===== src/rtl/median_pkg.sv =====
// Shared types and constants for the median_window_11 sliding-window front end.
//
// Contents:
//   data_t      - 32-bit sample type, also the sorter's data_* input type
//   WIN_LEN     - window length (fixed at the sorter width, 11)
//   fill_cnt_t  - 4-bit fill counter, saturates at WIN_LEN
//   win_state_t - window state: EMPTY, FILL, FULL
package median_pkg;

    typedef logic [31:0] data_t;

    localparam int WIN_LEN = 11;

    typedef logic [3:0] fill_cnt_t;

    typedef enum logic [1:0] {
        EMPTY = 2'd0,
        FILL  = 2'd1,
        FULL  = 2'd2
    } win_state_t;

endpackage


===== src/rtl/median_window_11_if.sv =====
// Stream and window bundle of median_window_11.
//
// Handshake rule for both sides: a transfer happens at a rising clk edge where
// valid and ready are both high. ready never depends on valid. While a
// window is offered (out_valid=1) and not taken, the window is held stable.
//
// Signals:
//   in_data, in_valid, in_ready - input sample stream
//   flush                       - synchronous frame restart
//   data_0 .. data_10           - registered window, data_0 oldest
//   out_valid, out_ready        - window handshake
//   win_seq                     - index of the presented window
// Modports: master (sample source / window consumer), slave (the window block).
interface median_window_11_if
    import median_pkg::*;
#(
    parameter int SEQ_W = 16
);
    data_t            in_data;
    logic             in_valid;
    logic             in_ready;
    logic             flush;
    data_t            data_0, data_1, data_2, data_3, data_4, data_5;
    data_t            data_6, data_7, data_8, data_9, data_10;
    logic             out_valid;
    logic             out_ready;
    logic [SEQ_W-1:0] win_seq;

    modport master (
        output in_data, in_valid, flush, out_ready,
        input  in_ready, out_valid, win_seq,
        input  data_0, data_1, data_2, data_3, data_4, data_5,
        input  data_6, data_7, data_8, data_9, data_10
    );

    modport slave (
        input  in_data, in_valid, flush, out_ready,
        output in_ready, out_valid, win_seq,
        output data_0, data_1, data_2, data_3, data_4, data_5,
        output data_6, data_7, data_8, data_9, data_10
    );

endinterface


===== src/rtl/median_win_shreg.sv =====
// WIN_LEN-entry sample shift register; q[0] oldest, q[WIN_LEN-1] newest.
//
// Ports:
//   clk, rst  - clock, asynchronous active-high reset (clears all entries)
//   clear     - synchronous clear of all entries, beats shifting
//   shift_en  - shift one place toward q[0] and load d into the newest slot
//   bcast     - (MEDIAN_WIN_EDGE_REPLICATE_EN only) with shift_en, load d
//               into every slot
//   d         - sample in
//   q         - window out
module median_win_shreg
    import median_pkg::*;
(
    input  logic  clk,
    input  logic  rst,
    input  logic  clear,
    input  logic  shift_en,
`ifdef MEDIAN_WIN_EDGE_REPLICATE_EN
    input  logic  bcast,
`endif
    input  data_t d,
    output data_t q [WIN_LEN]
);

    always_ff @(posedge clk or posedge rst) begin
        if (rst) begin
            for (int i = 0; i < WIN_LEN; i++) q[i] <= '0;
        end else if (clear) begin
            for (int i = 0; i < WIN_LEN; i++) q[i] <= '0;
        end else if (shift_en) begin
`ifdef MEDIAN_WIN_EDGE_REPLICATE_EN
            if (bcast) begin
                for (int i = 0; i < WIN_LEN; i++) q[i] <= d;
            end else begin
                for (int i = 0; i < WIN_LEN - 1; i++) q[i] <= q[i+1];
                q[WIN_LEN-1] <= d;
            end
`else
            for (int i = 0; i < WIN_LEN - 1; i++) q[i] <= q[i+1];
            q[WIN_LEN-1] <= d;
`endif
        end
    end

endmodule


===== src/rtl/median_window_11.sv =====
// Streaming sliding-window front end for the 11-input median sorter.
// Keeps the last WIN_LEN accepted samples and offers them as one registered
// window with a valid/ready handshake and a wrapping window index.
//
// Ports:
//   clk, rst  - clock, asynchronous active-high reset
//   bus       - median_window_11_if.slave: sample stream, flush, window
//               outputs data_0..data_10, out_valid/out_ready, win_seq
//   dbg_state - current window state (EMPTY/FILL/FULL)
//
// Build option: MEDIAN_WIN_EDGE_REPLICATE_EN - the first sample after reset or
// flush fills every slot, so the first window is valid right after it.
module median_window_11 #(
    parameter int WIN_LEN = 11,
    parameter int SEQ_W   = 16
) (
    input  logic                   clk,
    input  logic                   rst,
    median_window_11_if.slave      bus,
    output median_pkg::win_state_t dbg_state
);
    import median_pkg::*;

    // The sorter behind this block is fixed at 11 inputs.
    if (WIN_LEN != median_pkg::WIN_LEN) begin : g_len_check
        $error("median_window_11 supports WIN_LEN = 11 only");
    end

    win_state_t       state;
    fill_cnt_t        fill_cnt;
    logic             out_valid_q;
    logic [SEQ_W-1:0] win_seq_q;
    data_t            win [WIN_LEN];

    logic in_acc;
    logic out_acc;

    // Ready is blocked by flush and by a held (untaken) window.
    assign bus.in_ready = !rst && !bus.flush && (!out_valid_q || bus.out_ready);
    assign in_acc       = bus.in_valid && bus.in_ready;
    assign out_acc      = out_valid_q && bus.out_ready;

    median_win_shreg u_shreg (
        .clk      (clk),
        .rst      (rst),
        .clear    (bus.flush),
        .shift_en (in_acc),
`ifdef MEDIAN_WIN_EDGE_REPLICATE_EN
        .bcast    (state == EMPTY),
`endif
        .d        (bus.in_data),
        .q        (win)
    );

    always_ff @(posedge clk or posedge rst) begin
        if (rst) begin
            state       <= EMPTY;
            fill_cnt    <= '0;
            out_valid_q <= 1'b0;
            win_seq_q   <= '0;
        end else if (bus.flush) begin
            state       <= EMPTY;
            fill_cnt    <= '0;
            out_valid_q <= 1'b0;
            win_seq_q   <= '0;
        end else begin
            if (out_acc) win_seq_q <= win_seq_q + SEQ_W'(1);

            if (in_acc) begin
                case (state)
                    EMPTY: begin
`ifdef MEDIAN_WIN_EDGE_REPLICATE_EN
                        fill_cnt    <= fill_cnt_t'(WIN_LEN);
                        state       <= FULL;
                        out_valid_q <= 1'b1;
`else
                        fill_cnt    <= 4'd1;
                        state       <= FILL;
`endif
                    end
                    FILL: begin
                        if (fill_cnt == fill_cnt_t'(WIN_LEN - 1)) begin
                            fill_cnt    <= fill_cnt_t'(WIN_LEN);
                            state       <= FULL;
                            out_valid_q <= 1'b1;
                        end else begin
                            fill_cnt <= fill_cnt + 4'd1;
                        end
                    end
                    FULL: begin
                        // New window replaces the old one; stay valid.
                        out_valid_q <= 1'b1;
                    end
                    default: begin
                        state    <= EMPTY;
                        fill_cnt <= '0;
                    end
                endcase
            end else if (out_acc) begin
                out_valid_q <= 1'b0;
            end
        end
    end

    assign bus.out_valid = out_valid_q;
    assign bus.win_seq   = win_seq_q;
    assign dbg_state     = state;

    assign bus.data_0  = win[0];
    assign bus.data_1  = win[1];
    assign bus.data_2  = win[2];
    assign bus.data_3  = win[3];
    assign bus.data_4  = win[4];
    assign bus.data_5  = win[5];
    assign bus.data_6  = win[6];
    assign bus.data_7  = win[7];
    assign bus.data_8  = win[8];
    assign bus.data_9  = win[9];
    assign bus.data_10 = win[10];

endmodule


===== src/flat_wrapper.sv =====
// flat-port wrapper written by rule: the top's interface ports become plain ports
module median_window_11_flat import median_pkg::*;
#(
    parameter int WIN_LEN = 11,
    parameter int SEQ_W   = 16
)
  (clk, rst, dbg_state, bus_in_data, bus_in_valid, bus_flush, bus_out_ready, bus_in_ready, bus_out_valid, bus_win_seq, bus_data_0, bus_data_1, bus_data_2, bus_data_3, bus_data_4, bus_data_5, bus_data_6, bus_data_7, bus_data_8, bus_data_9, bus_data_10);
  median_window_11_if #(.SEQ_W(SEQ_W)) bus_i ();
  input  logic clk;
  input  logic rst;
  output median_pkg::win_state_t dbg_state;
  input wire logic [$bits(bus_i.in_data)-1:0] bus_in_data;
  input wire logic [$bits(bus_i.in_valid)-1:0] bus_in_valid;
  input wire logic [$bits(bus_i.flush)-1:0] bus_flush;
  input wire logic [$bits(bus_i.out_ready)-1:0] bus_out_ready;
  output wire logic [$bits(bus_i.in_ready)-1:0] bus_in_ready;
  output wire logic [$bits(bus_i.out_valid)-1:0] bus_out_valid;
  output wire logic [$bits(bus_i.win_seq)-1:0] bus_win_seq;
  output wire logic [$bits(bus_i.data_0)-1:0] bus_data_0;
  output wire logic [$bits(bus_i.data_1)-1:0] bus_data_1;
  output wire logic [$bits(bus_i.data_2)-1:0] bus_data_2;
  output wire logic [$bits(bus_i.data_3)-1:0] bus_data_3;
  output wire logic [$bits(bus_i.data_4)-1:0] bus_data_4;
  output wire logic [$bits(bus_i.data_5)-1:0] bus_data_5;
  output wire logic [$bits(bus_i.data_6)-1:0] bus_data_6;
  output wire logic [$bits(bus_i.data_7)-1:0] bus_data_7;
  output wire logic [$bits(bus_i.data_8)-1:0] bus_data_8;
  output wire logic [$bits(bus_i.data_9)-1:0] bus_data_9;
  output wire logic [$bits(bus_i.data_10)-1:0] bus_data_10;
  assign bus_i.in_data = bus_in_data;
  assign bus_i.in_valid = bus_in_valid;
  assign bus_i.flush = bus_flush;
  assign bus_i.out_ready = bus_out_ready;
  assign bus_in_ready = bus_i.in_ready;
  assign bus_out_valid = bus_i.out_valid;
  assign bus_win_seq = bus_i.win_seq;
  assign bus_data_0 = bus_i.data_0;
  assign bus_data_1 = bus_i.data_1;
  assign bus_data_2 = bus_i.data_2;
  assign bus_data_3 = bus_i.data_3;
  assign bus_data_4 = bus_i.data_4;
  assign bus_data_5 = bus_i.data_5;
  assign bus_data_6 = bus_i.data_6;
  assign bus_data_7 = bus_i.data_7;
  assign bus_data_8 = bus_i.data_8;
  assign bus_data_9 = bus_i.data_9;
  assign bus_data_10 = bus_i.data_10;
  median_window_11 #(.WIN_LEN(WIN_LEN), .SEQ_W(SEQ_W)) u_core (.clk(clk), .rst(rst), .bus(bus_i), .dbg_state(dbg_state));
endmodule

===== config.mk =====
export PLATFORM = asap7
export DESIGN_NAME = median_window_11_flat
export DESIGN_NICKNAME = d
export VERILOG_FILES = /design/src/rtl/median_pkg.sv /design/src/rtl/median_window_11_if.sv /design/src/rtl/median_win_shreg.sv /design/src/rtl/median_window_11.sv /design/src/flat_wrapper.sv
export SDC_FILE = /design/constraint.sdc
export NUM_CORES = 1
export LEC_CHECK = 0
export BUFFER_PORTS_ARGS = -buffer_cell BUFx2_ASAP7_75t_R
export CAP_MARGIN = 20
export CORE_MARGIN = 1.5
export CORE_UTILIZATION = 45
export CORNER = WC
export DETAILED_ROUTE_END_ITERATION = 16
export GPL_ROUTABILITY_DRIVEN = 1
export PLACE_DENSITY = 0.66
export SYNTH_ARGS = -nofsm -noshare
export SYNTH_HDL_FRONTEND = slang
export SYNTH_HIERARCHICAL = 1
export SYNTH_MINIMUM_KEEP_SIZE = 0
export SYNTH_SLANG_ARGS = --single-unit

===== constraint.sdc =====
# times in ps, capacitances in fF
create_clock -name clk -period 2130 [get_ports clk]
set_clock_uncertainty 5 [all_clocks]
set_input_delay 213 -clock clk [delete_from_list [all_inputs] [get_ports clk]]
set_output_delay 213 -clock clk [all_outputs]
set_load 2 [all_outputs]

==> results of run 1 <==
state kept, by name (all words and copies together) (netlist names):
name,flops
u_core/u_shreg/q,352
u_core/bus.win_seq,16
u_core/fill_cnt,4
u_core/dbg_state,2
u_core/bus.out_valid,1
worst max-delay path: stages, from the launching register on:
cell and delay (ps):
DFFASRHQNx1 116, NOR2x1 40, OR4x1 105, INVx6 86
BUFx6f 130, BUFx6f 133, BUFx5 148, OA211x2 75
where the power goes:
part / internal (mW) / total, mW / leakage [nW] / switching [mW]
Sequential: 0.109 / 0.115 / 715 / 0.00543
Combinational: 0.0192 / 0.0512 / 2350 / 0.0296
Clock: 0.0641 / 0.122 / 189 / 0.0582
routing by layer:
layer  wire [microns]  vias up
M2               2190     9551
M3               2670     1081
M6                  0        0
M4                737      218
M1                  -     6377
M5                223        0
M7                  0        -
how the worst max path moves through the flow:
stage | from | endpoint | depth (start not counted)
2_1_floorplan | rst | u_core/u_shreg/q[0] | 1
3_3_place_gp | bus_flush | u_core/u_shreg/q[257] | 7
3_5_place_dp | bus_flush | u_core/u_shreg/q[220] | 7
4_1_cts | u_core/bus.out_valid | u_core/u_shreg/q[220] | 7
5_1_grt | u_core/bus.out_valid | u_core/u_shreg/q[220] | 7
6_report | u_core/bus.out_valid | u_core/u_shreg/q[217] | 7
final cells by class:
type | instances | area (sq um)
repair buffers | 426 | 32.0
multi-input cells | 822 | 83.3
inverters | 382 | 16.9
fillers | 3186 | 316
clock buffers | 30 | 8.05
flip-flops and latches | 375 | 142
well taps | 184 | 5.37
tie cells | 375 | 16.4
clock inverters | 10 | 0.962
cell usage after synthesis, types with 5 or more instances:
library cell    n
XNOR2x2         6
OR4x1           6
OR2x2           5
OA21x2         35
OR3x1           9
DFFASRHQNx1   375
AO21x1          5
AND2x2         42
NOR2x1         36
INVx1         380
BUFx2         131
BUFx12f        20
AND3x1          9
NAND2x1       325
OA211x2       324
BUFx3         285
cell usage in the layout (no fill, tap or decap), types with 3 or more instances in the layout:
| cell | n |
|---|---|
| BUFx2 | 412 |
| INVx1 | 379 |
| DFFASRHQNx1 | 375 |
| TIEHIx1 | 375 |
| NAND2x1 | 325 |
| OA211x2 | 324 |
| AND2x2 | 42 |
| NOR2x1 | 36 |
| OA21x2 | 35 |
| BUFx16f | 20 |
| AND3x1 | 9 |
| OR3x1 | 9 |
| BUFx5 | 8 |
| OR4x1 | 6 |
| XNOR2x2 | 6 |
| BUFx8 | 5 |
| INVx6 | 5 |
| AO21x1 | 5 |
| OR2x2 | 5 |
| INVx4 | 4 |
| XNOR2x1 | 4 |
| BUFx3 | 4 |
| BUFx10 | 3 |
| AOI21x1 | 3 |
| OAI21x1 | 3 |
| BUFx6f | 3 |
cells by family (layout without fill, tap and decap cells):
family,Yosys count,in the layout,share of synthesized area (%)
AOI/OAI and AO/OA,371,371,15.1
xor gates and xnor gates,10,10,0.588
buffers and inverters,823,848,20.2
DFF,375,375,50.3
other,2,375,0.0309
and+or+nand+nor,441,441,13.8
==> results.yml, run 1 <==
timing:
  hold_viol_final: 0
  tns_ps: 0
  worstMarginPinSlew_ps: 272
  clock.fmax_ghz: 1.04
  rsz0062_at_grt: "no"
  post-route-period-util_pct: 45.0
  drv_slew: 0
  holdWs_ps: 103
  post-route-min-period_ps: 959
  fin_ws_ps: 1171
  relSlewSlack_pct: 15.0
  finalSetupViolCount: 0
global_route:
  grt_use_m4_pct: 4.08
  grt_pass1_vias: 15404
  use_m2_pct: 19.8
  use_m3_pct: 16.3
  grt_pass1_wl_microns: 8780
  grt_max_degree: 120
  grt_overflow_total: 0
  groute.usage.overall_pct: 8.53
  busiest_layer: "M2"
detailed_routing:
  drc_errors: 0
  dr.pass1.iters: 6
  wl_microns: 5820
  vias: 17227
  routed_via_density: 6.62
  drt.antenna.violating_nets: 0
  drtIter0Drc: 566
  drt-wirelength-per-cell_microns: 2.24
logic_synthesis:
  ys_ff_latch: 375
  avgSynthCellArea_sq_um: 0.140
  syn-cell-area_sq_um: 283
  yosysSeqAreaShare_pct: 50.3
  synth_warnings: 34
  netlist_instances: 2022
  async_flop_share_pct: 100
  synthTopCellsByArea: "DFFASRHQNx1 (50%), OA211x2 (13%), NAND2x1 (10%), BUFx3 (8.8%), INVx1 (5.9%)"
  yosysTopAreaCellShare_pct: 50.3
  synth_top_area_cell: "DFFASRHQNx1"
  ys.flop_type: "DFFASRHQNx1"
  synth.distinct_cells: 31
clock_network:
  path_clk_slew_ps: 26
  h-tree-depth: 1
  clock_path_buffers: 3
  cts-buffers-inserted: 22
  post_cts.repair.setup_buffers: 0
  postCtsHoldBufs: 0
  cts_tree: "built"
  clk_latency_ps: 134
  cts_resized: 0
  cts-root-buf: "BUFx8"
  clkSinkCount: 375
setup_path:
  cp_max_fo: 100
  r2r_setup_slack_ps: 1171
  cp.arrival_ps: 1048
  r2r-start: "u_core/bus.out_valid"
  worstSetupEndpointType: "flop"
  reg2reg_depth: 7
  criticalPathCategory: "reg -> reg"
  r2r-end: "u_core/u_shreg/q[217]"
  worstSetupStartpointType: "flop"
  required_ps: 2219
min_path:
  hold_class: "reg -> reg"
  holdPathStages: 1
  holdPathEnd: "u_core/bus.out_valid"
  hold_start: "u_core/bus.out_valid"
die:
  ios: 409
  core-area_sq_um: 621
  die_y_microns: 28.1
  die_w_microns: 28.1
  rows: 92
  initial_core_util_pct: 45.5
  dieArea_sq_um: 788
status:
  outcome: "complete, no violations"
finish:
  post-route-util_pct: 49.1
  fin_cells: 2604
  diodes: 0
  synthToLayoutAreaGrowth_pct: 7.95
  final_cell_area_sq_um: 305
  layout-drive-gt1-share_pct: 36.6
  nets: 2441
pwr:
  p_per_area_nw_per_um2: 946
  finalPower_uw: 289
  ir_drop_v: 0.000469
  p_leak_nw: 3260
place:
  dpl.cell_count: 2563
  hpwlAfterDp_microns: 4290
  io_buffers: 408
  place.gp.congestion: 0.563
  place_area_sq_um: 296
  dp_slack_ps: 1074
job:
  drv_cap: 0
Note: power is estimated with default switching activity, not from simulation.
==> run 2, diff against run 1 <==
--- a/config.mk
+++ b/config.mk
@@ -12,7 +12,7 @@
 export CORNER = WC
 export DETAILED_ROUTE_END_ITERATION = 16
 export GPL_ROUTABILITY_DRIVEN = 1
-export PLACE_DENSITY = 0.66
+export PLACE_DENSITY = 0.69
 export SYNTH_ARGS = -nofsm -noshare
 export SYNTH_HDL_FRONTEND = slang
 export SYNTH_HIERARCHICAL = 1
==> constraint.sdc (replaced) <==
# times in ps, capacitances in fF
create_clock -name clk -period 820 [get_ports clk]
set_clock_uncertainty 5 [all_clocks]
set_input_delay 82 -clock clk [delete_from_list [all_inputs] [get_ports clk]]
set_output_delay 82 -clock clk [all_outputs]
set_load 2 [all_outputs]
==> results.yml, run 2 (synthesis results as in run 1) <==
die:
  ios: 409
  die_w_microns: 28.1
  dieArea_sq_um: 788
  initial_core_util_pct: 45.5
  rows: 92
  core-area_sq_um: 621
  die_y_microns: 28.1
timing:
  hold_viol_final: 0
  post-route-period-util_pct: 77.3
  tns_ps: 0
  drv_slew: 0
  fin_ws_ps: 186
  relSlewSlack_pct: 12.8
  clock.fmax_ghz: 1.58
  finalSetupViolCount: 0
  rsz0062_at_grt: "no"
  post-route-min-period_ps: 634
  worstMarginPinSlew_ps: 279
clock_network:
  clock_path_buffers: 3
  cts-buffers-inserted: 22
  clk_latency_ps: 137
  postCtsHoldBufs: 34
  cts_resized: 0
  clkSinkCount: 375
  post_cts.repair.setup_buffers: 0
  cts_tree: "built"
  h-tree-depth: 1
  path_clk_slew_ps: 23
  cts-root-buf: "BUFx8"
finish:
  layout-drive-gt1-share_pct: 37.8
  post-route-util_pct: 49.7
  n_fill_cell: 3127
  synthToLayoutAreaGrowth_pct: 9.18
  final_common_cell: "BUFx2"
  final_cell_area_sq_um: 309
  regMostFlops: "u_core/u_shreg/q"
  largest_reg_flops: 352
  diodes: 0
  nets: 2489
  most-common-layout-cells: "BUFx2 (457), INVx1 (379), DFFASRHQNx1 (375), TIEHIx1 (375), NAND2x1 (325)"
detailed_routing:
  wl_m3_microns: 2670
  route.m4.wl_microns: 763
  vias: 17611
  drtIter0Drc: 719
  drt.antenna.violating_nets: 0
  drc_errors: 0
  dr.pass1.iters: 5
  drt-wirelength-per-cell_microns: 2.21
  routed_via_density: 6.64
  wl_microns: 5860
  m2_length_microns: 2240
place:
  place_area_sq_um: 297
  dp_slack_ps: 210
  place.gp.congestion: 0.581
  io_buffers: 408
  hpwlAfterDp_microns: 4400
setup_path:
  worstSetupEndpointType: "flop"
  r2r_setup_slack_ps: 186
  worstSetupStartpointType: "flop"
  criticalPathCategory: "reg -> reg"
  r2r-end: "u_core/u_shreg/q[71]"
  cp.arrival_ps: 726
  cp_max_fo: 85
  reg2reg_depth: 5
  r2r-start: "u_core/bus.out_valid"
  required_ps: 912
global_route:
  grt_pass1_wl_microns: 8910
  grt_overflow_total: 0
  groute.usage.overall_pct: 8.62
  grt_max_degree: 131
  grt_pass1_vias: 15753
status:
  outcome: "complete, no violations"
min_path:
  hold_class: "in -> async"
pwr:
  p_per_area_nw_per_um2: 2400
  ir_drop_v: 0.00121
  p_leak_nw: 3310
job:
  drv_cap: 0
## run 2: final cells by class
class / count / area (sq um) / share of cell area, %
clock buffer: 32 / 8.19 / 2.65
clock inverter: 8 / 0.642 / 0.208
inverter: 382 / 17.0 / 5.51
multi-input combinational: 822 / 83.3 / 27.0
sequential: 375 / 142 / 46.1
tap: 184 / 5.37 / 1.74
tie: 375 / 16.4 / 5.31
timing repair buffer: 474 / 35.6 / 11.5
## run 2: per-stage QoR
step,instances,hold WS [ps],power [mW]
2_1_floorplan,2395,94.1,0.424
3_3_place_gp,2578,98.5,0.433
3_5_place_dp,2578,98.8,0.434
4_1_cts,2652,7.09,0.748
5_1_grt,2652,6.04,0.770
6_report,2652,10.4,0.742
## run 2: routing by layer
metal | vias to the layer above | share of wire, % | GRT usage [%]
M7 | - | 0 | 0
M6 | 0 | 0 | 0
M5 | 0 | 3.1 | 1.60
M4 | 213 | 13 | 3.78
M3 | 1198 | 46 | 16.4
M2 | 9726 | 38 | 20.8
M1 | 6474 | - | -
## run 2: how the worst max path moves through the flow
stage	from	endpoint
floorplan	rst	u_core/u_shreg/q[0]
global placement	u_core/bus.out_valid	u_core/u_shreg/q[71]
detailed placement	u_core/bus.out_valid	u_core/u_shreg/q[40]
CTS	u_core/bus.out_valid	u_core/u_shreg/q[126]
global route	u_core/bus.out_valid	u_core/u_shreg/q[40]
finish	u_core/bus.out_valid	u_core/u_shreg/q[71]
## run 2: critical path, cell delays in order (launching register included)
cell and delay, ps:
DFFASRHQNx1 114, NOR2x1 37, OR4x1 104, INVx6 103, BUFx2 124, OA211x2 65
## run 2: power by group
group	internal (mW)	switching, mW	total (mW)	leakage (nW)
Combinational	0.0511	0.0781	0.132	2410
Sequential	0.283	0.0142	0.298	715
Clock	0.166	0.146	0.312	184
==> run 3, diff against run 2 <==
--- a/config.mk
+++ b/config.mk
@@ -5,6 +5,7 @@
 export SDC_FILE = /design/constraint.sdc
 export NUM_CORES = 1
 export LEC_CHECK = 0
+export ABC_AREA = 1
 export BUFFER_PORTS_ARGS = -buffer_cell BUFx2_ASAP7_75t_R
 export CAP_MARGIN = 20
 export CORE_MARGIN = 1.5
@@ -12,7 +13,7 @@
 export CORNER = WC
 export DETAILED_ROUTE_END_ITERATION = 16
 export GPL_ROUTABILITY_DRIVEN = 1
-export PLACE_DENSITY = 0.69
+export PLACE_DENSITY = 0.68
 export SYNTH_ARGS = -nofsm -noshare
 export SYNTH_HDL_FRONTEND = slang
 export SYNTH_HIERARCHICAL = 1
==> constraint.sdc (replaced) <==
# times in ps, capacitances in fF
create_clock -name clk -period 580 [get_ports clk]
set_clock_uncertainty 5 [all_clocks]
set_input_delay 58 -clock clk [delete_from_list [all_inputs] [get_ports clk]]
set_output_delay 58 -clock clk [all_outputs]
set_load 2 [all_outputs]
==> results.yml, run 3 <==
logic_synthesis:
  synth_warnings: 34
  ys_ff_latch: 375
  ys_top_cells_by_count: "NAND2x1 (758), DFFASRHQNx1 (375), AOI21x1 (324)"
  yosysSeqAreaShare_pct: 48.0
  netlist_instances: 2090
  synth_top_area_cell: "DFFASRHQNx1"
  yosysTopAreaCellShare_pct: 48.0
  syn-cell-area_sq_um: 296
  ys.flop_type: "DFFASRHQNx1"
  async_flop_share_pct: 100
  avgSynthCellArea_sq_um: 0.142
  synth.distinct_cells: 31
  synth_most_common_cell: "NAND2x1"
  synthTopCellsByArea: "DFFASRHQNx1 (48%), NAND2x1 (22%), AOI21x1 (13%), INVx2 (4.0%), BUFx12f (3.4%)"
setup_path:
  worstSetupStartpointType: "flop"
  r2r-start: "u_core/bus.out_valid"
  cp_max_fo: 74
  worstSetupEndpointType: "flop"
  cp_cell_sequence: "NOR2x1 > NOR2x2 > NAND2x2 > INVx4 > BUFx6f > NAND2x1 > BUFx2 > AOI21x1"
  r2r_setup_slack_ps: 37
  reg2reg_depth: 8
  r2r-end: "u_core/u_shreg/q[19]"
  cp.arrival_ps: 628
  cp_slowest_cell: "DFFASRHQNx1"
  criticalPathCategory: "reg -> reg"
  required_ps: 665
  slowest_delay_ps: 107
timing:
  fin_ws_ps: 37.1
  post-route-min-period_ps: 543
  worstMarginPinSlew_ps: 279
  finalSetupViolCount: 0
  drv_slew: 0
  relSlewSlack_pct: 12.7
  rsz0062_at_grt: "no"
  clock.fmax_ghz: 1.84
  tns_ps: 0
  post-route-period-util_pct: 93.6
  hold_viol_final: 0
global_route:
  grt_overflow_total: 0
  grt_pass1_vias: 18111
  grt_max_degree: 86
  grt_pass1_wl_microns: 10600
  groute.usage.overall_pct: 9.95
finish:
  layout-drive-gt1-share_pct: 28.0
  largest_reg_flops: 352
  final_common_cell: "NAND2x1"
  most-common-layout-cells: "NAND2x1 (758), BUFx2 (519), DFFASRHQNx1 (375), TIEHIx1 (375), AOI21x1 (324)"
  n_fill_cell: 3433
  regMostFlops: "u_core/u_shreg/q"
  nets: 2958
  synthToLayoutAreaGrowth_pct: 19.5
  diodes: 0
clock_network:
  clock_path_buffers: 3
  clk_latency_ps: 137
  path_clk_slew_ps: 23
  cts_tree: "built"
  clkSinkCount: 375
  h-tree-depth: 1
  cts-buffers-inserted: 23
  cts-root-buf: "BUFx8"
die:
  initial_core_util_pct: 45.6
  dieArea_sq_um: 821
  rows: 94
  die_w_microns: 28.7
  ios: 409
  die_y_microns: 28.7
  core-area_sq_um: 650
pwr:
  ir_drop_v: 0.00176
  p_leak_nw: 3950
  p_per_area_nw_per_um2: 2530
detailed_routing:
  drc_errors: 0
  routed_via_density: 6.30
  vias: 19990
  drtIter0Drc: 335
  dr.pass1.iters: 4
  wl_microns: 6980
  drt.antenna.violating_nets: 0
  drt-wirelength-per-cell_microns: 2.20
place:
  place.gp.congestion: 0.573
  hpwlAfterDp_microns: 5160
  io_buffers: 408
  dp_slack_ps: 65.1
job:
  drv_cap: 0
min_path:
  hold_class: "in -> async"
status:
  outcome: "complete, no violations"
-- run 3: cell types whose count changed in the layout (fill, tap and decap cells not counted), sizes merged, moves of 6 or more --
cell | previous run | this run
OR4 | 7 | 1
OA211 | 324 | 1
OR3 | 10 | 1
BUF | 506 | 588
XNOR2 | 10 | 1
AOI21 | 3 | 324
NAND2 | 325 | 760
OAI21 | 3 | 12
NOR2 | 36 | 72
OA21 | 35 | 3
AND2 | 43 | 10
-- run 3: cell type report --
class	count	area, sq um	share of cell area, %
clock buffers	37	8.86	2.50
tie cells	375	16.4	4.63
well taps	236	6.88	1.94
multi-input cells	1210	117	33.0
flip-flops and latches	375	142	40.2
inverters	385	20.3	5.73
clock inverters	4	0.350	0.0989
repair buffers	551	42.1	11.9
-- run 3: critical path: cells and delay by family, from the launching register on --
family	cells	cell delay [ps]
buf+inv	3	186
simple gates	4	133
flops	1	107
compound gates	1	16
-- run 3: routing by layer --
metal  track usage [%]  wire length (microns)  vias to the layer above
M1                   -                      -                     7434
M2                23.4                   2700                    11208
M3                20.2                   3390                     1115
M4                3.46                    673                      231
M5                1.80                    213                        2
M6                   0                      3                        0
M7                   0                      0                        -
-- run 3: timing repair --
action                    CTS  global route
setup buffers               0             0
gates resized for setup     0             0
hold endpoints to repair  128             1
hold buffers               95             1
-- run 3: cells by family (layout without fill, tap and decap cells) --
logic type / after synthesis / count (layout) / share of synthesized area (%)
AOI/OAI and AO/OA: 348 / 348 / 13.6
other: 2 / 375 / 0.0295
and+or+nand+nor: 860 / 860 / 25.7
DFF: 375 / 375 / 48.0
xor gates and xnor gates: 2 / 2 / 0.108
buffers and inverters: 503 / 977 / 12.5
-- run 3: how the worst max path moves through the flow --
| stage | startpoint | to | slack (ps) |
|---|---|---|---|
| 5_1_grt | u_core/bus.out_valid | u_core/u_shreg/q[19] | 13 |
| 2_1_floorplan | rst | u_core/u_shreg/q[0] | 106 |
| 3_3_place_gp | rst | u_core/u_shreg/q[164] | 71 |
| 3_5_place_dp | rst | u_core/u_shreg/q[195] | 65 |
| 6_report | u_core/bus.out_valid | u_core/u_shreg/q[19] | 37 |
| 4_1_cts | u_core/bus.out_valid | u_core/u_shreg/q[22] | 45 |
-- run 3: where the power goes --
part	leakage [nW]	switching (mW)	internal (mW)
clock network	192	0.211	0.249
logic	3080	0.0798	0.0220
registers	674	0.00178	0.330
total	3950	0.292	0.601
-- run 3: stage by stage --
| step | cell area, sq um | hold WS, ps | util, % | cells | total power [mW] |
|---|---|---|---|---|---|
| floorplan | 312 | 64.4 | - | 2463 | 0.433 |
| global placement | 338 | 81.8 | 52.0 | 3036 | 0.437 |
| detailed placement | 338 | 84.7 | 52.0 | 3036 | 0.437 |
| CTS | 354 | 0.0519 | 54.5 | 3172 | 0.902 |
| global route | 354 | 0.175 | 54.5 | 3173 | 0.927 |
| finish | 354 | 2.08 | 54.5 | 3173 | 0.897 |
